The PDK used here is ASAP7 with modified .lib files: the timing, capacitance and power values were changed, while the .lef, .gds and wire RC files are unchanged. All results below are for the modified .lib, and differ from what the original PDK gives.

==> config.mk <==
export PLATFORM = asap7
export DESIGN_NAME = counter_share_arbiter_flat
export DESIGN_NICKNAME = d
export VERILOG_FILES = /design/src/rtl/counter_share_arbiter_pkg.sv /design/src/rtl/counter_share_arbiter_if.sv /design/src/rtl/counter_share_arbiter_cnt_rr_pick.sv /design/src/rtl/counter_share_arbiter.sv /design/src/flat_wrapper.sv
export SDC_FILE = /design/constraint.sdc
export NUM_CORES = 1
export LEC_CHECK = 0
export BUFFER_PORTS_ARGS = -buffer_cell BUFx2_ASAP7_75t_R
export CAP_MARGIN = 10
export CORE_UTILIZATION = 59
export CORNER = TC
export CTS_CLUSTER_DIAMETER = 50
export CTS_CLUSTER_SIZE = 40
export DETAILED_ROUTE_END_ITERATION = 8
export PLACE_DENSITY_LB_ADDON = 0.3
export RECOVER_POWER = 100
export SLEW_MARGIN = 20
export SYNTH_ARGS = -nofsm -noshare
export SYNTH_HDL_FRONTEND = slang
export SYNTH_SLANG_ARGS = --single-unit
export TC_NLDM_LIB_FILES = /design/modified/asap7sc7p5t_AO_RVT_TT_nldm_211120.lib /design/modified/asap7sc7p5t_INVBUF_RVT_TT_nldm_220122.lib /design/modified/asap7sc7p5t_OA_RVT_TT_nldm_211120.lib /design/modified/asap7sc7p5t_SIMPLE_RVT_TT_nldm_211120.lib /design/modified/asap7sc7p5t_SEQ_RVT_TT_nldm_220123.lib
==> constraint.sdc <==
# times in ps, capacitances in fF
create_clock -name clk -period 1030 [get_ports clk]
set_input_delay 206 -clock clk [delete_from_list [all_inputs] [get_ports clk]]
set_output_delay 206 -clock clk [all_outputs]
set_load 1 [all_outputs]
==> src/rtl/counter_share_arbiter_pkg.sv <==
`default_nettype none
// ============================================================================
//  Module      : counter_share_pkg
//  Description : Shared types and constants for the counter-share arbiter:
//                FSM state encoding, default sizes and an index-width helper.
//  Revision    : 1.0  initial release
// ============================================================================
package counter_share_pkg;

    localparam int C_DEFAULT_NREQ = 4;
    localparam int C_DEFAULT_W    = 4;

    typedef enum logic [1:0] {
        IDLE  = 2'd0,
        COUNT = 2'd1,
        DONE  = 2'd2
    } state_t;

    // Width of a requester index; never narrower than one bit.
    function automatic int idx_w(input int n);
        return (n > 1) ? $clog2(n) : 1;
    endfunction

endpackage

`default_nettype wire

==> src/rtl/counter_share_arbiter_if.sv <==
`default_nettype none
// ============================================================================
//  Module      : counter_share_arbiter_if
//  Description : Request/grant/counter bundle between the timing clients
//                (master) and the counter-share arbiter (slave).
//                  req    NREQ     per-requester request level
//                  len    NREQ*W   terminal counts, requester i at [i*W +: W]
//                  gnt    NREQ     one-hot grant
//                  gnt_id IW       granted requester index
//                  busy   1        counter owned
//                  done   1        terminal-count pulse
//                  cout   W        live counter value
//  Revision    : 1.0  initial release
// ============================================================================
interface counter_share_arbiter_if
    import counter_share_pkg::*;
#(
    parameter int NREQ = C_DEFAULT_NREQ,
    parameter int W    = C_DEFAULT_W
);
    localparam int IW = idx_w(NREQ);

    logic [NREQ-1:0]   req;
    logic [NREQ*W-1:0] len;
    logic [NREQ-1:0]   gnt;
    logic [IW-1:0]     gnt_id;
    logic              busy;
    logic              done;
    logic [W-1:0]      cout;

    modport master (
        output req, len,
        input  gnt, gnt_id, busy, done, cout
    );

    modport slave (
        input  req, len,
        output gnt, gnt_id, busy, done, cout
    );

endinterface

`default_nettype wire

==> src/rtl/counter_share_arbiter_cnt_rr_pick.sv <==
`default_nettype none
// ============================================================================
//  Module      : cnt_rr_pick
//  Description : Combinational round-robin pick. Returns the first set
//                request at or after the pointer, wrapping NREQ-1 -> 0.
//                  i_req   NREQ        request vector
//                  i_ptr   clog2(NREQ) search start position
//                  o_valid 1           any request set
//                  o_index clog2(NREQ) winning requester
//  Revision    : 1.0  initial release
// ============================================================================
module cnt_rr_pick #(
    parameter int NREQ = 4
) (
    input  wire logic [NREQ-1:0]         i_req,
    input  wire logic [$clog2(NREQ)-1:0] i_ptr,
    output logic                         o_valid,
    output logic [$clog2(NREQ)-1:0]      o_index
);
    localparam int IW = $clog2(NREQ);

    // Scan offsets from farthest to nearest so the nearest hit is the last
    // one written and therefore wins.
    always_comb begin : p_pick
        logic [IW-1:0] w_pos;
        o_valid = 1'b0;
        o_index = '0;
        w_pos   = '0;
        for (int k = NREQ - 1; k >= 0; k--) begin
            w_pos = IW'((int'(i_ptr) + k) % NREQ);
            if (i_req[w_pos]) begin
                o_valid = 1'b1;
                o_index = w_pos;
            end
        end
    end

endmodule

`default_nettype wire

==> src/rtl/counter_share_arbiter.sv <==
`default_nettype none
// ============================================================================
//  Module      : counter_share_arbiter
//  Description : Shares one W-bit up-counter between NREQ requesters. A
//                round-robin pick grants the counter, which runs from 0 up to
//                the winner's terminal count, pulses done, then releases.
//                  clk    rising-edge clock
//                  reset  asynchronous, active-low
//                  bus    counter_share_arbiter_if slave modport
//  Revision    : 1.0  initial release
// ============================================================================
module counter_share_arbiter
    import counter_share_pkg::*;
#(
    parameter int NREQ = C_DEFAULT_NREQ,
    parameter int W    = C_DEFAULT_W
) (
    input  wire logic              clk,
    input  wire logic              reset,
    counter_share_arbiter_if.slave bus
);
    localparam int IW = idx_w(NREQ);

    state_t            state_q, state_d;
    logic [NREQ-1:0]   gnt_q, gnt_d;
    logic [IW-1:0]     gnt_id_q, gnt_id_d;
    logic [IW-1:0]     ptr_q, ptr_d;
    logic              busy_q, busy_d;
    logic              done_q, done_d;
    logic [W-1:0]      cout_q, cout_d;
    logic [W-1:0]      len_q, len_d;

    logic              w_pick_valid;
    logic [IW-1:0]     w_pick_idx;
    logic [IW-1:0]     w_ptr_after;

    cnt_rr_pick #(
        .NREQ (NREQ)
    ) u_pick (
        .i_req   (bus.req),
        .i_ptr   (ptr_q),
        .o_valid (w_pick_valid),
        .o_index (w_pick_idx)
    );

    // The requester after the current owner starts the next search, which
    // keeps a finished or aborted owner from winning again while others wait.
    assign w_ptr_after = (gnt_id_q == IW'(NREQ - 1)) ? '0 : gnt_id_q + IW'(1);

    always_comb begin
        state_d  = state_q;
        gnt_d    = gnt_q;
        gnt_id_d = gnt_id_q;
        ptr_d    = ptr_q;
        busy_d   = busy_q;
        done_d   = done_q;
        cout_d   = cout_q;
        len_d    = len_q;

        case (state_q)
            IDLE: begin
                if (w_pick_valid) begin
                    state_d  = COUNT;
                    gnt_d    = NREQ'(1) << w_pick_idx;
                    gnt_id_d = w_pick_idx;
                    busy_d   = 1'b1;
                    len_d    = bus.len[w_pick_idx*W +: W];
                    cout_d   = '0;
                end
            end

            COUNT: begin
                // A dropped request wins over a simultaneous terminal match.
                if (!bus.req[gnt_id_q]) begin
                    state_d = IDLE;
                    gnt_d   = '0;
                    busy_d  = 1'b0;
                    cout_d  = '0;
                    ptr_d   = w_ptr_after;
                end else if (cout_q == len_q) begin
                    // Match is tested before increment, so cout never wraps
                    // even for an all-ones terminal count.
                    state_d = DONE;
                    done_d  = 1'b1;
                end else begin
                    cout_d = cout_q + W'(1);
                end
            end

            DONE: begin
                state_d = IDLE;
                done_d  = 1'b0;
                gnt_d   = '0;
                busy_d  = 1'b0;
                cout_d  = '0;
                ptr_d   = w_ptr_after;
            end

            default: begin
                state_d = IDLE;
                gnt_d   = '0;
                busy_d  = 1'b0;
                done_d  = 1'b0;
                cout_d  = '0;
            end
        endcase
    end

    always_ff @(posedge clk or negedge reset) begin
        if (!reset) begin
            state_q  <= IDLE;
            gnt_q    <= '0;
            gnt_id_q <= '0;
            ptr_q    <= '0;
            busy_q   <= 1'b0;
            done_q   <= 1'b0;
            cout_q   <= '0;
            len_q    <= '0;
        end else begin
            state_q  <= state_d;
            gnt_q    <= gnt_d;
            gnt_id_q <= gnt_id_d;
            ptr_q    <= ptr_d;
            busy_q   <= busy_d;
            done_q   <= done_d;
            cout_q   <= cout_d;
            len_q    <= len_d;
        end
    end

    assign bus.gnt    = gnt_q;
    assign bus.gnt_id = gnt_id_q;
    assign bus.busy   = busy_q;
    assign bus.done   = done_q;
    assign bus.cout   = cout_q;

endmodule

`default_nettype wire
==> src/flat_wrapper.sv <==
// flat-port wrapper written by rule: the top's interface ports become plain ports
module counter_share_arbiter_flat import counter_share_pkg::*;
#(
    parameter int NREQ = C_DEFAULT_NREQ,
    parameter int W    = C_DEFAULT_W
)
  (clk, reset, bus_req, bus_len, bus_gnt, bus_gnt_id, bus_busy, bus_done, bus_cout);
  counter_share_arbiter_if #(.NREQ(NREQ), .W(W)) bus_i ();
  input  wire logic clk;
  input  wire logic reset;
  input wire logic [$bits(bus_i.req)-1:0] bus_req;
  input wire logic [$bits(bus_i.len)-1:0] bus_len;
  output wire logic [$bits(bus_i.gnt)-1:0] bus_gnt;
  output wire logic [$bits(bus_i.gnt_id)-1:0] bus_gnt_id;
  output wire logic [$bits(bus_i.busy)-1:0] bus_busy;
  output wire logic [$bits(bus_i.done)-1:0] bus_done;
  output wire logic [$bits(bus_i.cout)-1:0] bus_cout;
  assign bus_i.req = bus_req;
  assign bus_i.len = bus_len;
  assign bus_gnt = bus_i.gnt;
  assign bus_gnt_id = bus_i.gnt_id;
  assign bus_busy = bus_i.busy;
  assign bus_done = bus_i.done;
  assign bus_cout = bus_i.cout;
  counter_share_arbiter #(.NREQ(NREQ), .W(W)) u_core (.clk(clk), .reset(reset), .bus(bus_i));
endmodule
==> asap7_excerpts/config.mk <==
# Some lines of asap7/config.mk
# The design's config.mk overrides what is set with ?=.
export DONT_USE_CELLS          = *x1p*_ASAP7* *xp*_ASAP7*
export DONT_USE_CELLS          += SDF* ICG*
export IO_PLACER_H             ?= M4
export IO_PLACER_V             ?= M5
export PLACE_DENSITY ?= 0.60
export MIN_ROUTING_LAYER       ?= M2
export MIN_CLK_ROUTING_LAYER   ?= M4
export MAX_ROUTING_LAYER       ?= M7
==> asap7_excerpts/tech.lef <==
# Some lines of asap7/lef/asap7_tech_1x_201209.lef
LAYER M2
  TYPE ROUTING ;
  DIRECTION HORIZONTAL ;
  WIDTH 0.018 ;
  PITCH 0.045 0.036 ;
END M2
LAYER M3
  TYPE ROUTING ;
  DIRECTION VERTICAL ;
  PITCH 0.036 ;
  WIDTH 0.018 ;
END M3
LAYER M4
  TYPE ROUTING ;
  DIRECTION HORIZONTAL ;
  PITCH 0.048 ;
  WIDTH 0.024 ;
END M4
LAYER M5
  TYPE ROUTING ;
  DIRECTION VERTICAL ;
  PITCH 0.048 ;
  WIDTH 0.024 ;
END M5
LAYER M6
  TYPE ROUTING ;
  DIRECTION HORIZONTAL ;
  PITCH 0.064 ;
  WIDTH 0.032 ;
END M6
LAYER M7
  TYPE ROUTING ;
  DIRECTION VERTICAL ;
  PITCH 0.064 ;
  WIDTH 0.032 ;
  TYPE ROUTING ;
  DIRECTION VERTICAL ;
END M7
# Some lines of asap7/lef/asap7sc7p5t_28_R_1x_220121a.lef
SITE asap7sc7p5t
  CLASS CORE ;
  SIZE 0.054 BY 0.270 ;
END asap7sc7p5t
==> asap7_excerpts/setRC.tcl <==
# Some lines of asap7/setRC.tcl
# Resistance in kohm and capacitance in fF, per um of wire. Final timing uses extracted values instead.
set_layer_rc -layer M2 -resistance 4.62311E-02 -capacitance 1.84542E-01
set_layer_rc -layer M3 -resistance 3.63251E-02 -capacitance 1.53955E-01
set_layer_rc -layer M4 -resistance 2.03083E-02 -capacitance 1.89434E-01
set_layer_rc -layer M5 -resistance 1.93005E-02 -capacitance 1.71593E-01
set_layer_rc -layer M6 -resistance 1.18619E-02 -capacitance 1.76146E-01
set_layer_rc -layer M7 -resistance 1.25311E-02 -capacitance 1.47030E-01
set_wire_rc -signal -resistance 3.23151E-02 -capacitance 1.73323E-01
set_wire_rc -clock -resistance 5.13971E-02 -capacitance 1.44549E-01
==> asap7_excerpts/modified/cells.lib <==
/* modified .lib: these are not the original PDK's values */
/* Excerpt of the modified library that the flow read. Cells: for some kinds of gate, the type with
   the most instances after synthesis of the first run. It also covers part of the worst setup path
   after synthesis of the first run. Some of that path's arcs have their delay table, with only the
   index points near the path's slews and loads. Of an arc's conditions, only those that set its
   delay on the path are kept. The other tables are samples, cut to their first index points. All
   files have the units and conditions of the first. Everything else is left out. */
/* /design/modified/asap7sc7p5t_AO_RVT_TT_nldm_211120.lib (modified) */
library (asap7sc7p5t_AO_RVT_TT_nldm_211120) {
  delay_model : table_lookup;
  capacitive_load_unit (1,ff);
  leakage_power_unit : "1pW";
  time_unit : "1ps";
  voltage_unit : "1V";
  input_threshold_pct_fall : 50;
  input_threshold_pct_rise : 50;
  nom_voltage : 0.7;
  output_threshold_pct_fall : 50;
  output_threshold_pct_rise : 50;
  slew_lower_threshold_pct_fall : 10;
  slew_lower_threshold_pct_rise : 10;
  slew_upper_threshold_pct_fall : 90;
  slew_upper_threshold_pct_rise : 90;
  lu_table_template (delay_template_7x7_x1) {
    variable_1 : input_net_transition;
    variable_2 : total_output_net_capacitance;
  }
  power_lut_template (power_template_7x7_x1) {
    variable_1 : input_transition_time;
    variable_2 : total_output_net_capacitance;
  }
  cell (AO21x1_ASAP7_75t_R) {
    area : 0.08748;
    leakage_power () {
      value : 123.76;
    }
    pin (Y) {
      direction : output;
      function : "(A1 * A2) + (B)";
      internal_power () {
        related_pin : "B";
        when : "(!A1 * !A2)";
        rise_power (power_template_7x7_x1) {
          index_1 ("5, 10");
          index_2 ("0.72, 1.44");
          values ( \
            "0.0707504, 0.0735882", \
            "0.0678384, 0.0705159" \
          );
        }
      }
    }
    pin (A1) {
      direction : input;
      capacitance : 0.656109;
      rise_capacitance : 0.656109;
      fall_capacitance : 0.646025;
    }
    pin (A2) {
      direction : input;
      capacitance : 0.672624;
      rise_capacitance : 0.672624;
      fall_capacitance : 0.67214;
    }
    pin (B) {
      direction : input;
      capacitance : 0.67347;
      rise_capacitance : 0.666122;
      fall_capacitance : 0.67347;
    }
  }
  cell (AO221x2_ASAP7_75t_R) {
    area : 0.16038;
    pin (Y) {
      direction : output;
      function : "(A1 * A2) + (B1 * B2) + (C)";
      timing () {
        related_pin : "C";
        timing_sense : positive_unate;
        timing_type : combinational;
        when : "(A1 * !A2 * B1 * !B2)";
        cell_fall (delay_template_7x7_x1) {
          index_1 ("10, 20");
          index_2 ("1.44, 2.88");
          values ( \
            "43.5055, 48.3914", \
            "46.3935, 51.2701" \
          );
        }
      }
    }
    pin (A1) {
      direction : input;
      capacitance : 0.556193;
      rise_capacitance : 0.547988;
      fall_capacitance : 0.556193;
    }
    pin (A2) {
      direction : input;
      capacitance : 0.515818;
      rise_capacitance : 0.513471;
      fall_capacitance : 0.515818;
    }
    pin (B1) {
      direction : input;
      capacitance : 0.61072;
      rise_capacitance : 0.610497;
      fall_capacitance : 0.61072;
    }
    pin (B2) {
      direction : input;
      capacitance : 0.571965;
      rise_capacitance : 0.571965;
      fall_capacitance : 0.565462;
    }
    pin (C) {
      direction : input;
      capacitance : 0.567914;
      rise_capacitance : 0.560154;
      fall_capacitance : 0.567914;
    }
  }
}
/* /design/modified/asap7sc7p5t_INVBUF_RVT_TT_nldm_220122.lib (modified) */
library (asap7sc7p5t_INVBUF_RVT_TT_nldm_211120) {
  lu_table_template (delay_template_7x7_x1) {
    variable_1 : input_net_transition;
    variable_2 : total_output_net_capacitance;
  }
  cell (BUFx3_ASAP7_75t_R) {
    area : 0.08748;
    leakage_power () {
      value : 212.821;
    }
    pin (Y) {
      direction : output;
      function : "A";
      timing () {
        related_pin : "A";
        timing_sense : positive_unate;
        timing_type : combinational;
        cell_fall (delay_template_7x7_x1) {
          index_1 ("5, 10, 20");
          index_2 ("1.44, 2.88, 5.76, 11.52");
          values ( \
            "22.9625, 26.036, 31.2231, 40.4001", \
            "25.2994, 28.3816, 33.5666, 42.7748", \
            "30.391, 33.4462, 38.6025, 47.577" \
          );
        }
      }
    }
    pin (A) {
      direction : input;
      capacitance : 0.610702;
      rise_capacitance : 0.610702;
      fall_capacitance : 0.610679;
    }
  }
  cell (INVx1_ASAP7_75t_R) {
    area : 0.04374;
    leakage_power () {
      value : 49.1124;
    }
    pin (Y) {
      direction : output;
      function : "!A";
      timing () {
        related_pin : "A";
        timing_sense : negative_unate;
        timing_type : combinational;
        cell_rise (delay_template_7x7_x1) {
          index_1 ("5, 10");
          index_2 ("0.72, 1.44");
          values ( \
            "10.4989, 14.9587", \
            "13.223, 17.6562" \
          );
        }
      }
    }
    pin (A) {
      direction : input;
      capacitance : 0.551736;
      rise_capacitance : 0.551736;
      fall_capacitance : 0.551486;
    }
  }
}
/* /design/modified/asap7sc7p5t_OA_RVT_TT_nldm_211120.lib (modified) */
library (asap7sc7p5t_OA_RVT_TT_nldm_211120) {
  lu_table_template (delay_template_7x7_x1) {
    variable_1 : input_net_transition;
    variable_2 : total_output_net_capacitance;
  }
  power_lut_template (power_template_7x7_x1) {
    variable_1 : input_transition_time;
    variable_2 : total_output_net_capacitance;
  }
  cell (OA211x2_ASAP7_75t_R) {
    area : 0.11664;
    leakage_power () {
      value : 259.851;
    }
    pin (Y) {
      direction : output;
      function : "(A1 * B * C) + (A2 * B * C)";
      timing () {
        related_pin : "C";
        timing_sense : positive_unate;
        timing_type : combinational;
        when : "(A1 * A2 * B)";
        cell_fall (delay_template_7x7_x1) {
          index_1 ("10, 20");
          index_2 ("1.44, 2.88");
          values ( \
            "66.0879, 73.0621", \
            "71.9978, 78.9646" \
          );
        }
      }
      internal_power () {
        related_pin : "C";
        when : "(!A1 * A2 * B)";
        rise_power (power_template_7x7_x1) {
          index_1 ("5, 10");
          index_2 ("1.44, 2.88, 5.76");
          values ( \
            "0.109471, 0.113066, 0.117661", \
            "0.108324, 0.112001, 0.116911" \
          );
        }
      }
    }
    pin (A1) {
      direction : input;
      capacitance : 0.429521;
      rise_capacitance : 0.425148;
      fall_capacitance : 0.429521;
    }
    pin (A2) {
      direction : input;
      capacitance : 0.454879;
      rise_capacitance : 0.454653;
      fall_capacitance : 0.454879;
    }
    pin (B) {
      direction : input;
      capacitance : 0.346555;
      rise_capacitance : 0.346555;
      fall_capacitance : 0.341043;
    }
    pin (C) {
      direction : input;
      capacitance : 0.35592;
      rise_capacitance : 0.35592;
      fall_capacitance : 0.348353;
    }
  }
}
/* /design/modified/asap7sc7p5t_SIMPLE_RVT_TT_nldm_211120.lib (modified) */
library (asap7sc7p5t_SIMPLE_RVT_TT_nldm_211120) {
  lu_table_template (delay_template_7x7_x1) {
    variable_1 : input_net_transition;
    variable_2 : total_output_net_capacitance;
  }
  cell (AND2x2_ASAP7_75t_R) {
    area : 0.08748;
    leakage_power () {
      value : 223.181;
    }
    pin (Y) {
      direction : output;
      function : "(A * B)";
    }
    pin (A) {
      direction : input;
      capacitance : 0.45916;
      rise_capacitance : 0.45916;
      fall_capacitance : 0.446598;
    }
    pin (B) {
      direction : input;
      capacitance : 0.500006;
      rise_capacitance : 0.499724;
      fall_capacitance : 0.500006;
    }
  }
  cell (AND3x2_ASAP7_75t_R) {
    area : 0.10206;
    pin (Y) {
      direction : output;
      function : "(A * B * C)";
      timing () {
        related_pin : "C";
        timing_sense : positive_unate;
        timing_type : combinational;
        cell_fall (delay_template_7x7_x1) {
          index_1 ("20, 40, 80");
          index_2 ("1.44, 2.88");
          values ( \
            "41.1164, 46.3393", \
            "52.4203, 57.7618", \
            "67.9423, 73.7285" \
          );
        }
      }
    }
    pin (A) {
      direction : input;
      capacitance : 0.560935;
      rise_capacitance : 0.559708;
      fall_capacitance : 0.560935;
    }
    pin (B) {
      direction : input;
      capacitance : 0.523265;
      rise_capacitance : 0.523265;
      fall_capacitance : 0.512401;
    }
    pin (C) {
      direction : input;
      capacitance : 0.554908;
      rise_capacitance : 0.554908;
      fall_capacitance : 0.543273;
    }
  }
  cell (NAND2x1_ASAP7_75t_R) {
    area : 0.08748;
    leakage_power () {
      value : 148.714;
    }
    pin (Y) {
      direction : output;
      function : "(!A) + (!B)";
      timing () {
        related_pin : "A";
        timing_sense : negative_unate;
        timing_type : combinational;
        cell_rise (delay_template_7x7_x1) {
          index_1 ("5, 10");
          index_2 ("0.72, 1.44");
          values ( \
            "14.4242, 18.5444", \
            "16.8086, 21.0641" \
          );
        }
      }
    }
    pin (A) {
      direction : input;
      capacitance : 1.15851;
      rise_capacitance : 1.15851;
      fall_capacitance : 1.11615;
    }
    pin (B) {
      direction : input;
      capacitance : 1.15869;
      rise_capacitance : 1.15695;
      fall_capacitance : 1.15869;
    }
  }
  cell (NOR2x1_ASAP7_75t_R) {
    area : 0.08748;
    leakage_power () {
      value : 83.7041;
    }
    pin (Y) {
      direction : output;
      function : "(!A * !B)";
      timing () {
        related_pin : "A";
        timing_sense : negative_unate;
        timing_type : combinational;
        cell_rise (delay_template_7x7_x1) {
          index_1 ("5, 10, 20");
          index_2 ("0.72, 1.44, 2.88");
          values ( \
            "14.1491, 18.4264, 26.8526", \
            "16.4414, 20.7524, 29.2225", \
            "20.0809, 24.8779, 33.3934" \
          );
        }
      }
    }
    pin (A) {
      direction : input;
      capacitance : 1.22166;
      rise_capacitance : 1.17577;
      fall_capacitance : 1.22166;
    }
    pin (B) {
      direction : input;
      capacitance : 1.24096;
      rise_capacitance : 1.24096;
      fall_capacitance : 1.23795;
    }
  }
  cell (OR3x1_ASAP7_75t_R) {
    area : 0.08748;
    leakage_power () {
      value : 132.374;
    }
    pin (Y) {
      direction : output;
      function : "(A) + (B) + (C)";
    }
    pin (A) {
      direction : input;
      capacitance : 0.632915;
      rise_capacitance : 0.632915;
      fall_capacitance : 0.630671;
    }
    pin (B) {
      direction : input;
      capacitance : 0.591776;
      rise_capacitance : 0.579665;
      fall_capacitance : 0.591776;
    }
    pin (C) {
      direction : input;
      capacitance : 0.592082;
      rise_capacitance : 0.578841;
      fall_capacitance : 0.592082;
    }
  }
  cell (OR4x2_ASAP7_75t_R) {
    area : 0.11664;
    pin (Y) {
      direction : output;
      function : "(A) + (B) + (C) + (D)";
      timing () {
        related_pin : "A";
        timing_sense : positive_unate;
        timing_type : combinational;
        cell_fall (delay_template_7x7_x1) {
          index_1 ("10, 20, 40, 80");
          index_2 ("1.44, 2.88");
          values ( \
            "54.7341, 60.9565", \
            "57.6414, 63.8518", \
            "65.0063, 71.2148", \
            "79.1868, 85.4745" \
          );
        }
      }
    }
    pin (A) {
      direction : input;
      capacitance : 0.63585;
      rise_capacitance : 0.63585;
      fall_capacitance : 0.634764;
    }
    pin (B) {
      direction : input;
      capacitance : 0.590187;
      rise_capacitance : 0.577648;
      fall_capacitance : 0.590187;
    }
    pin (C) {
      direction : input;
      capacitance : 0.586707;
      rise_capacitance : 0.574531;
      fall_capacitance : 0.586707;
    }
    pin (D) {
      direction : input;
      capacitance : 0.60534;
      rise_capacitance : 0.592175;
      fall_capacitance : 0.60534;
    }
  }
  cell (TIEHIx1_ASAP7_75t_R) {
    area : 0.04374;
    leakage_power () {
      value : 1.56076;
    }
    pin (H) {
      direction : output;
      function : "1";
    }
  }
  cell (XNOR2x2_ASAP7_75t_R) {
    area : 0.16038;
    leakage_power () {
      value : 215.249;
    }
    pin (Y) {
      direction : output;
      function : "(A * B) + (!A * !B)";
      timing () {
        related_pin : "A";
        timing_sense : positive_unate;
        timing_type : combinational;
        when : "B";
        cell_rise (delay_template_7x7_x1) {
          index_1 ("5, 10, 20");
          index_2 ("1.44, 2.88");
          values ( \
            "26.5895, 31.0768", \
            "27.9914, 32.4782", \
            "30.7212, 35.1931" \
          );
        }
      }
    }
    pin (A) {
      direction : input;
      capacitance : 1.02129;
      rise_capacitance : 1.01681;
      fall_capacitance : 1.02129;
    }
    pin (B) {
      direction : input;
      capacitance : 0.987365;
      rise_capacitance : 0.987365;
      fall_capacitance : 0.877559;
    }
  }
}
/* /design/modified/asap7sc7p5t_SEQ_RVT_TT_nldm_220123.lib (modified) */
library (asap7sc7p5t_SEQ_RVT_TT_nldm_220123) {
  lu_table_template (delay_template_7x7) {
    variable_1 : input_net_transition;
    variable_2 : total_output_net_capacitance;
  }
  power_lut_template (passive_power_template_7x1) {
    variable_1 : input_transition_time;
  }
  cell (DFFASRHQNx1_ASAP7_75t_R) {
    area : 0.37908;
    leakage_power () {
      value : 386.664;
    }
    pin (QN) {
      direction : output;
      function : "IQN";
      timing () {
        related_pin : "CLK";
        timing_sense : non_unate;
        timing_type : rising_edge;
        cell_rise (delay_template_7x7) {
          index_1 ("5, 10");
          index_2 ("0.72, 1.44");
          values ( \
            "87.1862, 96.0034", \
            "90.1182, 98.9325" \
          );
        }
      }
    }
    pin (CLK) {
      direction : input;
      capacitance : 0.499931;
      rise_capacitance : 0.499931;
      fall_capacitance : 0.497984;
      internal_power () {
        when : "(!D * !RESETN * !SETN * !QN)";
        rise_power (passive_power_template_7x1) {
          index_1 ("5, 10, 20");
          values ( \
            "0.210941, 0.208645, 0.20479" \
          );
        }
      }
    }
    pin (D) {
      direction : input;
      capacitance : 0.606613;
      rise_capacitance : 0.606613;
      fall_capacitance : 0.603455;
    }
    pin (RESETN) {
      direction : input;
      capacitance : 0.798973;
      rise_capacitance : 0.798973;
      fall_capacitance : 0.79631;
    }
    pin (SETN) {
      direction : input;
      capacitance : 1.16581;
      rise_capacitance : 1.16342;
      fall_capacitance : 1.16581;
    }
    ff (IQN,IQNN) {
      clear : "!SETN";
      clocked_on : "CLK";
      next_state : "!D";
      preset : "!RESETN";
    }
  }
}
The following results are with the modified .lib, not the original.
## After elaboration in Yosys (flattened, before gate mapping)

Cells that the tools add are included.

- Flip-flop bits (word level): 20
- Input bits: 22
- Logic and storage cells: 77

- $add $sub $neg: 5
- $lt $le $gt $ge: 5
- Equal/unequal tests: 10
- Shift-type cells: 2
- Muxes and demuxes: 38
- Bitwise logic cells: 1
- Reductions and logical operators: 8

Operators with widths:

| operator | count |
|---|---|
| $mux W4 | 5 |
| $mux W2 | 9 |
| $pmux W4 S2 | 2 |
| $shiftx A16 B5 Y4 | 1 |
| $lt A2 B3 Y1 const B | 5 |
| $mux W1 | 13 |
| $bmux W1 S2 | 5 |
| $reduce_and A2 Y1 | 5 |
| $pmux W2 S2 | 2 |
| $ne A3 B3 Y1 const B | 2 |
| $add A2 B1 Y2 const B | 2 |
| $add A2 B2 Y2 const B | 2 |
| $add A4 B1 Y4 const B | 1 |
| $eq A2 B2 Y1 const B | 2 |
| $eq A4 B4 Y1 | 1 |
| $ne A2 B1 Y1 const B | 2 |
| $ne A2 B2 Y1 const B | 2 |
| $pmux W1 S2 | 2 |
| $shl A1 B2 Y4 const A | 1 |
| $reduce_and A3 Y1 | 1 |
| $eq A2 B1 Y1 const B | 1 |
| $logic_not A2 Y1 | 1 |
| $reduce_bool A2 Y1 | 1 |
| $not A1 Y1 | 1 |

## Logic depth before layout (Yosys ltp)

Gate-level depths: netlist of the first run.

- Word-level depth: 10
- Mapped depth: 7
- Depth with buffers taken out: 6

## Cells and area by module

From an unflattened synthesis of the first run, not the netlist that was laid out.

- Cells, all modules: 155
- Area, all modules: 19.873 um2

By module, submodules not included:

| module | times used | cells each | area an instance (um2) | seq. area each (um2) |
|---|---|---|---|---|
| counter_share_arbiter | 1 | 140 | 18.487 | 7.582 |
| cnt_rr_pick | 1 | 15 | 1.385 | 0.000 |

## Least setup slack after synthesis of the first run

No wires, ideal clock.

- Path type: input -> register
- Start: input bus_req[0]
- End: register u_core.len_q[1]
- Setup time: 14.2 ps
- Arrival time: 534.5 ps
- Data required time: 1,015.8 ps
- Slack: 481.3 ps
- Stages: 7
- Cells stage by stage: BUFx3 OR4x2 AND3x2 BUFx6f OA211x2 OA21x2 AO221x2

- Cells in the longest elaborated chain, start to end: 7
- Elaborated cells between the ends (all ways): 18
- Those cells by class: 1 x shift; 16 x mux; 1 x reduce/logical

RTL lines:

| what | line | text |
|---|---|---|
| start, declared | flat_wrapper.sv:11 | `input wire logic [$bits(bus_i.req)-1:0] bus_req;` |
| $bmux W1 S2 | counter_share_arbiter_cnt_rr_pick.sv:31 | `if (i_req[w_pos]) begin` |
| $mux W1 (implied by the code) | counter_share_arbiter_cnt_rr_pick.sv:31 |  |
| $mux W2 or $mux W1 (tied branches) (4 in a row) | counter_share_arbiter_cnt_rr_pick.sv:31 |  |
| $shiftx A16 B5 Y4 or $reduce_and A2 Y1 (tied branches) | -- |  |
| end signal, assigned | counter_share_arbiter.sv:127 | `len_q <= len_d;` |
| end, declared | counter_share_arbiter.sv:31 | `logic [W-1:0] len_q, len_d;` |

Several ways; a longest one is shown, not always the timed one. The select of a mux whose other input is x is not followed.
A chain may end at the register's enable or synchronous reset.

## Final worst setup path of the first run

- Start: input bus_req[2]
- End: register u_core.len_q[2]

Same word-level chain as after synthesis.

## Use of the excerpt's cells after synthesis of the first run

Instances and area:

| cell type | count | total area (um2) |
|---|---|---|
| DFFASRHQNx1 | 20 | 7.582 |
| INVx1 | 19 | 0.831 |
| AO21x1 | 16 | 1.400 |
| OA211x2 | 13 | 1.516 |
| NAND2x1 | 8 | 0.700 |
| XNOR2x2 | 5 | 0.802 |
| OR3x1 | 4 | 0.350 |
| AO221x2 | 3 | 0.481 |
| AND2x2 | 3 | 0.262 |
| BUFx3 | 3 | 0.262 |
| NOR2x1 | 3 | 0.262 |
| OR4x2 | 1 | 0.117 |
| AND3x2 | 1 | 0.102 |
| TIEHIx1 | 1 | 0.044 |
| types not in the excerpt (19) | 46 | 5.672 |
| all cells | 146 | 20.383 |

## Cell delays on the worst setup path before layout of the first run

No wires, ideal clock.

- Path type: input -> register
- Input arrival: 206.0 ps

Arcs:

| cell type | arc | transitions | input slew (ps) | fanout | output load (fF) | cell delay (ps) | arrival at the output (ps) |
|---|---|---|---|---|---|---|---|
| BUFx3 | A->Y | fall->fall | 0.0 | 8 | 5.35 | 28.1 | 234.1 |
| OR4x2 | A->Y | fall->fall | 22.9 | 4 | 2.69 | 64.1 | 298.3 |
| AND3x2 | C->Y | fall->fall | 28.9 | 1 | 1.17 | 45.2 | 343.4 |
| BUFx6f | A->Y | fall->fall | 17.1 | 8 | 5.78 | 31.0 | 374.4 |
| OA211x2 | C->Y | fall->fall | 15.7 | 5 | 2.73 | 75.7 | 450.1 |
| OA21x2 | B->Y | fall->fall | 34.2 | 1 | 0.57 | 42.4 | 492.5 |
| AO221x2 | C->Y | fall->fall | 14.6 | 1 | 0.60 | 42.0 | 534.5 |

- Arrival time: 534.5 ps
- Data required time: 1,015.8 ps
- Slack: 481.3 ps

The following results are with the modified .lib, not the original.
==> reports/results.tsv, run 1 <==
metric	value	unit
status	finished clean	
number of max-cap violations	0	
Post-DRT Antenna Nets	0	
worst r2r src	u_core.bus.gnt_id[0]$_DFFE_PN0P_	
CP arrival	610	ps
WL final	414	um
ys flop type	DFFASRHQNx1	
final setup margin	488	ps
post-route cell area	24.5	um^2
Synth area leader	DFFASRHQNx1	
share of layout cells above drive strength 1	0.393	
share of the synthesized area in the top cell type	0.372	
CP Launch Type	input port	
Nets	219	
endpoints failing setup	0	
synth top area cells	DFFASRHQNx1 37%, OA211x2 7.4%, AO21x1 6.9%	
fraction of registers with async set/reset	1.00	
max incr delay on CP	124	ps
Seq cells post-synth	20	
Slew headroom	0.523	
clk buf depth	2	
CTS hold repair buffers	0	
Avg WL per Cell	1.74	um
worst-path cell chain	BUFx2 > OR4x2 > AND3x1 > OA211x2 > OA21x2 > AO221x2	
Horiz. Die Dim	7.88	um
# clock sinks	20	
Placed Area	24.2	um^2
vias in the first global route	1567	
Mapped Cells	146	
worst hold path class	reg2reg	
Total Routing Usage GR	0.0907	
PwrDens	5110	nW/um^2
worst-margin pin slew	153	ps
via count	1597	
most frequent cells in the layout	36 x BUFx2, 22 x INVx1, 20 x DFFASRHQNx1, 20 x TIEHIx1, 16 x AO21x1	
Final min period	542	ps
first-pass GRT wire length	698	um
clock-pin slew on the worst setup and hold paths	54	ps
Buf/Inv on CP	1	
M4 wire len	46	um
die area	62.0	um^2
Worst setup EP type	flip-flop	
Root Buffer Master	BUFx2	
required time of the critical path	1098	ps
origin of the worst setup path	bus_req[2]	
P_leak	19.2	nW
CTS resizes	0	
M3 wire length	212	um
DRT Pass-1 Iters	4	
wl on M2	131	um
dpl ws	446	ps
period utilization	0.526	
total power	125	uW
Final Hold Fails	0	
via/cell ratio	6.71	
FP Rows	21	
Worst-Skew Late Latency	68	ps
most common cell after layout, fill and taps aside	BUFx2	
GP Congestion	0.525	
Peak VDD IR	0.00326	V
count of input and output buffers	33	
Core Region	33.1	um^2
Avg Cell Area, Syn	0.140	um^2
max-slew violations	0	
post-DP HPWL	337	um
die height	7.88	um
WHS	98.0	ps
clk_skew	6.86	ps
Overflow after GRT	0	
largest net degree at the start of global routing	21	
sequential share of the synthesized area	0.372	
Setup TNS	0	ps
n_diodes	0	
initial drt markers	63	
Syn-to-layout area delta	20.0	%
hold_sp	u_core.bus.gnt[2]$_DFFE_PN0P_	
DRC Markers	0	
Top-Level Pins	34	
CTS H-tree depth	1	
CP max-delay cell	OA211x2	
cell family with most CP delay	compound AO/OA/AOI/OAI gates	
CTS Buf Count	3	
Post-CTS Setup Bufs	0	
unrepaired setup endpoints after global routing	false	
Synth cell types	33	
Cell Area, Synth	20.4	um^2
critical path class	in2reg	
starting density of the core	0.616	
Max Fclk	1850	MHz
Crit Path Max Fanout	8	
synth warn	1	
TritonCTS clock tree	done	
sequential cells by signal (all words and copies together) (netlist names):
| name | count |
|---|---|
| u_core.bus.done | 1 |
| u_core.ptr_q | 2 |
| u_core.len_q | 4 |
| u_core.state_q | 2 |
| u_core.bus.busy | 1 |
| u_core.bus.cout | 4 |
| u_core.bus.gnt | 4 |
| u_core.bus.gnt_id | 2 |
cell families after synthesis:
| kind of cell | count (synthesis) | share of synthesized area |
|---|---|---|
| AO/OA/AOI/OAI | 58 | 0.340 |
| XOR/XNOR | 9 | 0.0708 |
| buffers and inverters | 28 | 0.0801 |
| flip-flops | 20 | 0.372 |
| other | 1 | 0.00215 |
| AND/OR/NAND/NOR | 30 | 0.134 |
synthesized netlist by cell type (all sizes together), types with 2 or more instances:
cell        n
AND2        3
AND3        4
AO21       16
AO221       5
AO32        2
AOI21       2
AOI211      4
AOI221      2
BUF         6
DFFASRHQN  20
INV        22
NAND2       8
NOR2        3
OA21        7
OA211      13
OAI21       4
OR2         3
OR3         4
OR4         3
XNOR2       5
XOR2        4
final cells by class:
class                      count  area, um^2
inverter                      22       0.962
tie                           20       0.875
tap                           42        1.22
timing repair buffer          33        2.41
multi-input combinational     97        11.1
clock inverter                 1      0.0875
sequential                    20        7.58
fill                         175        8.60
clock buffer                   3       0.219
final timing paths:
check | endpoint | slack, ps | depth (start not counted)
max | u_core.len_q[2]$_DFFE_PN0P_ | 488 | 6
min | u_core.bus.gnt[2]$_DFFE_PN0P_ | 98 | 1
max reg2reg | u_core.bus.cout[1]$_DFFE_PN0P_ | 526 | 6
min reg2reg | u_core.bus.gnt[2]$_DFFE_PN0P_ | 98 | 1
max in group asynchronous | u_core.bus.cout[0]$_DFFE_PN0P_ | 868 | 1
min in group asynchronous | u_core.len_q[1]$_DFFE_PN0P_ | 125 | 1
worst register-to-register path: stages, from the launching register on:
cell and delay (ps):
DFFASRHQNx1 158, INVx1 54, AOI211x1 40, OR4x1 84, INVx1 48, OR3x1 40, AND3x1 51
per-stage QoR:
step,utilization,std cells
2_1_floorplan,-,165
3_3_place_gp,0.732,234
3_5_place_dp,0.732,234
4_1_cts,0.742,238
5_1_grt,0.740,238
6_report,0.740,238
routing by layer:
metal	part of all wire	GRT usage	vias to the layer above
M3	0.51	0.199	129
M4	0.11	0.0236	25
M1	-	-	603
M2	0.32	0.185	840
M7	0	0	-
M5	0.056	0.0353	0
M6	0	0	0
report_power, final:
part	internal, mW	switching [mW]
clock	0.00241	0.00785
sequential	0.0278	0.0124
combinational	0.0301	0.0444
Note: power is estimated with default switching activity, not from simulation.
==> run 2: changes to the inputs <==
Settings changed: ABC_AREA set to 1, CORE_UTILIZATION 59 to 51.
Clock period 1030 ps to 450 ps, I/O delays scaled along.
The following results are with the modified .lib, not the original.
==> reports/results.tsv, run 2 <==
metric	value	unit
status	finished with violations	
violated checks	setup timing	
CTS Buf Count	3	
most common cell after layout, fill and taps aside	BUFx2	
top-count cell post-synth	INVx1	
reg2reg path depth	11	
Root Buffer Master	BUFx2	
max-slew violations	0	
count of input and output buffers	33	
post-DP HPWL	380	um
clock-pin slew on the worst setup and hold paths	50	ps
worst-path cell chain	BUFx6f > XNOR2x2 > AOI21x1 > NOR2x2 > BUFx6f > AOI211x1 > BUFx6f > OAI21x1 > AOI21x1 > NOR2x1 > AOI21x1	
FP Rows	25	
dpl cells	326	
max incr delay on CP	125	ps
final non-filler cell total	336	
Avg WL per Cell	1.34	um
Top-Level Pins	34	
clk_skew	5.95	ps
top post-synthesis cells by count	27 x INVx1, 26 x AOI21x1, 21 x NAND2x1	
worst-margin pin slew	129	ps
CTS H-tree depth	1	
ys flop type	DFFASRHQNx1	
Buf/Inv on CP	3	
Worst setup EP type	flip-flop	
Core Region	46.7	um^2
Nets	309	
Final min period	509	ps
unrepaired setup endpoints after global routing	true	
synth top area cells	DFFASRHQNx1 31%, AOI21x1 12%, NAND2x1 7.5%	
Synth area leader	DFFASRHQNx1	
required time of the critical path	491	ps
via/cell ratio	5.66	
number of max-cap violations	0	
endpoints failing setup	16	
Max Fclk	1960	MHz
critical path class	reg2reg	
CP arrival	550	ps
clk buf depth	2	
Horiz. Die Dim	8.94	um
DRC Markers	0	
Cell Area, Synth	24.6	um^2
Placed Area	32.7	um^2
P_leak	29.6	nW
share of the synthesized area in the top cell type	0.309	
Post-DRT Antenna Nets	0	
DRT Pass-1 Iters	2	
largest net degree at the start of global routing	21	
Final Hold Fails	0	
area of the multi-input gates	14.8	um^2
CP max-delay cell	DFFASRHQNx1	
Crit Path Max Fanout	8	
Overflow after GRT	0	
CP Launch Type	flip-flop	
TritonCTS clock tree	done	
vias in the first global route	1956	
dpl ws	-51.0	ps
Avg Cell Area, Syn	0.129	um^2
via count	1903	
Slew headroom	0.597	
sequential share of the synthesized area	0.309	
Register-to-Register Setup Slack	-59	ps
period utilization	1.13	
CTS hold repair buffers	0	
worst hold path class	in2async	
Seq. cell area	7.58	um^2
Worst-Skew Late Latency	68	ps
die height	8.94	um
Critical R2R Capture	u_core.len_q[2]$_DFFE_PN0P_	
Mapped Cells	190	
starting density of the core	0.527	
PwrDens	16400	nW/um^2
die area	79.9	um^2
# clock sinks	20	
Peak VDD IR	0.00379	V
Synth cell types	29	
share of layout cells above drive strength 1	0.437	
WL final	451	um
most frequent cells in the layout	40 x BUFx2, 32 x BUFx3, 26 x AOI21x1, 25 x INVx1	
post-route cell area	34.1	um^2
GP Congestion	0.508	
Syn-to-layout area delta	38.8	%
worst r2r src	u_core.ptr_q[0]$_DFFE_PN0P_	
Seq cells post-synth	20	
fraction of registers with async set/reset	1.00	
initial drt markers	15	
first-pass GRT wire length	796	um
fill count	266	
n_diodes	0	
Total Routing Usage GR	0.0771	
synth warn	1	
cell family with most CP delay	buffers and inverters	
final setup margin	-59.5	ps
run 2: cell count changes after synthesis, sizes merged, moves of 5 or more:
cell | before | now
OA211 | 13 | 0
OAI21 | 4 | 15
INV | 22 | 31
AO221 | 5 | 0
NOR2 | 3 | 18
NAND2 | 8 | 25
AOI21 | 2 | 26
run 2: worst max path at each step:
stage	startpoint	endpoint	slack (ps)	cells after the start
after detailed placement	u_core.ptr_q[0]$_DFFE_PN0P_	u_core.bus.cout[2]$_DFFE_PN0P_	-51	10
after global placement	u_core.ptr_q[0]$_DFFE_PN0P_	u_core.len_q[3]$_DFFE_PN0P_	-45	11
final	u_core.ptr_q[0]$_DFFE_PN0P_	u_core.len_q[2]$_DFFE_PN0P_	-59	11
after global routing	u_core.ptr_q[0]$_DFFE_PN0P_	u_core.len_q[3]$_DFFE_PN0P_	-80	11
after CTS	u_core.ptr_q[0]$_DFFE_PN0P_	u_core.len_q[3]$_DFFE_PN0P_	-55	11
after floorplan	u_core.ptr_q[0]$_DFFE_PN0P_	u_core.len_q[0]$_DFFE_PN0P_	-69	11
run 2: cell families (layout without fill, tap and decap cells):
kind of cell | after synthesis | in the layout | share of synthesized area
AOI/OAI and AO/OA | 66 | 66 | 0.304
xor gates and xnor gates | 9 | 9 | 0.0588
buffers and inverters | 38 | 115 | 0.106
DFF | 20 | 20 | 0.309
other | 1 | 20 | 0.00178
and+or+nand+nor | 56 | 56 | 0.220
run 2: final cells by class:
cell class,instances,share of cell area
clock buffers,4,0.00984
inverters,32,0.0577
multi-input cells,131,0.434
flip-flops and latches,20,0.222
well taps,50,0.0428
tie cells,20,0.0257
repair buffers,79,0.207
run 2: through the flow:
step           hold slack [ps]  TNS [ps]   util  power [mW]
2_1_floorplan             54.0      -531      -       0.403
3_3_place_gp              97.9      -578  0.701       0.506
3_5_place_dp              98.3      -695  0.701       0.511
4_1_cts                   10.2      -595  0.727       0.554
5_1_grt                   8.70      -895  0.731       0.586
6_report                  9.16      -669  0.731       0.560
run 2: metal layers:
metal	global-route usage	wire length, um	vias to the layer above
M3	0.157	222	70
M2	0.166	174	1026
M1	-	-	787
M7	0	0	-
M5	0.0313	19	0
M6	0	0	0
M4	0.0210	34	20
run 2: power by group:
| part | internal, mW | total, mW | switching [mW] |
|---|---|---|---|
| registers | 0.0627 | 0.0752 | 0.0125 |
| clock network | 0.00772 | 0.0250 | 0.0173 |
| logic | 0.172 | 0.459 | 0.287 |
run 2: timing repair:
item	4_1_cts	5_1_grt
endpoints found under the hold margin	0	0
resized for setup	12	0
setup endpoints to repair	16	16
pin swaps	11	3
setup buffers	3	2
gates cloned	1	0
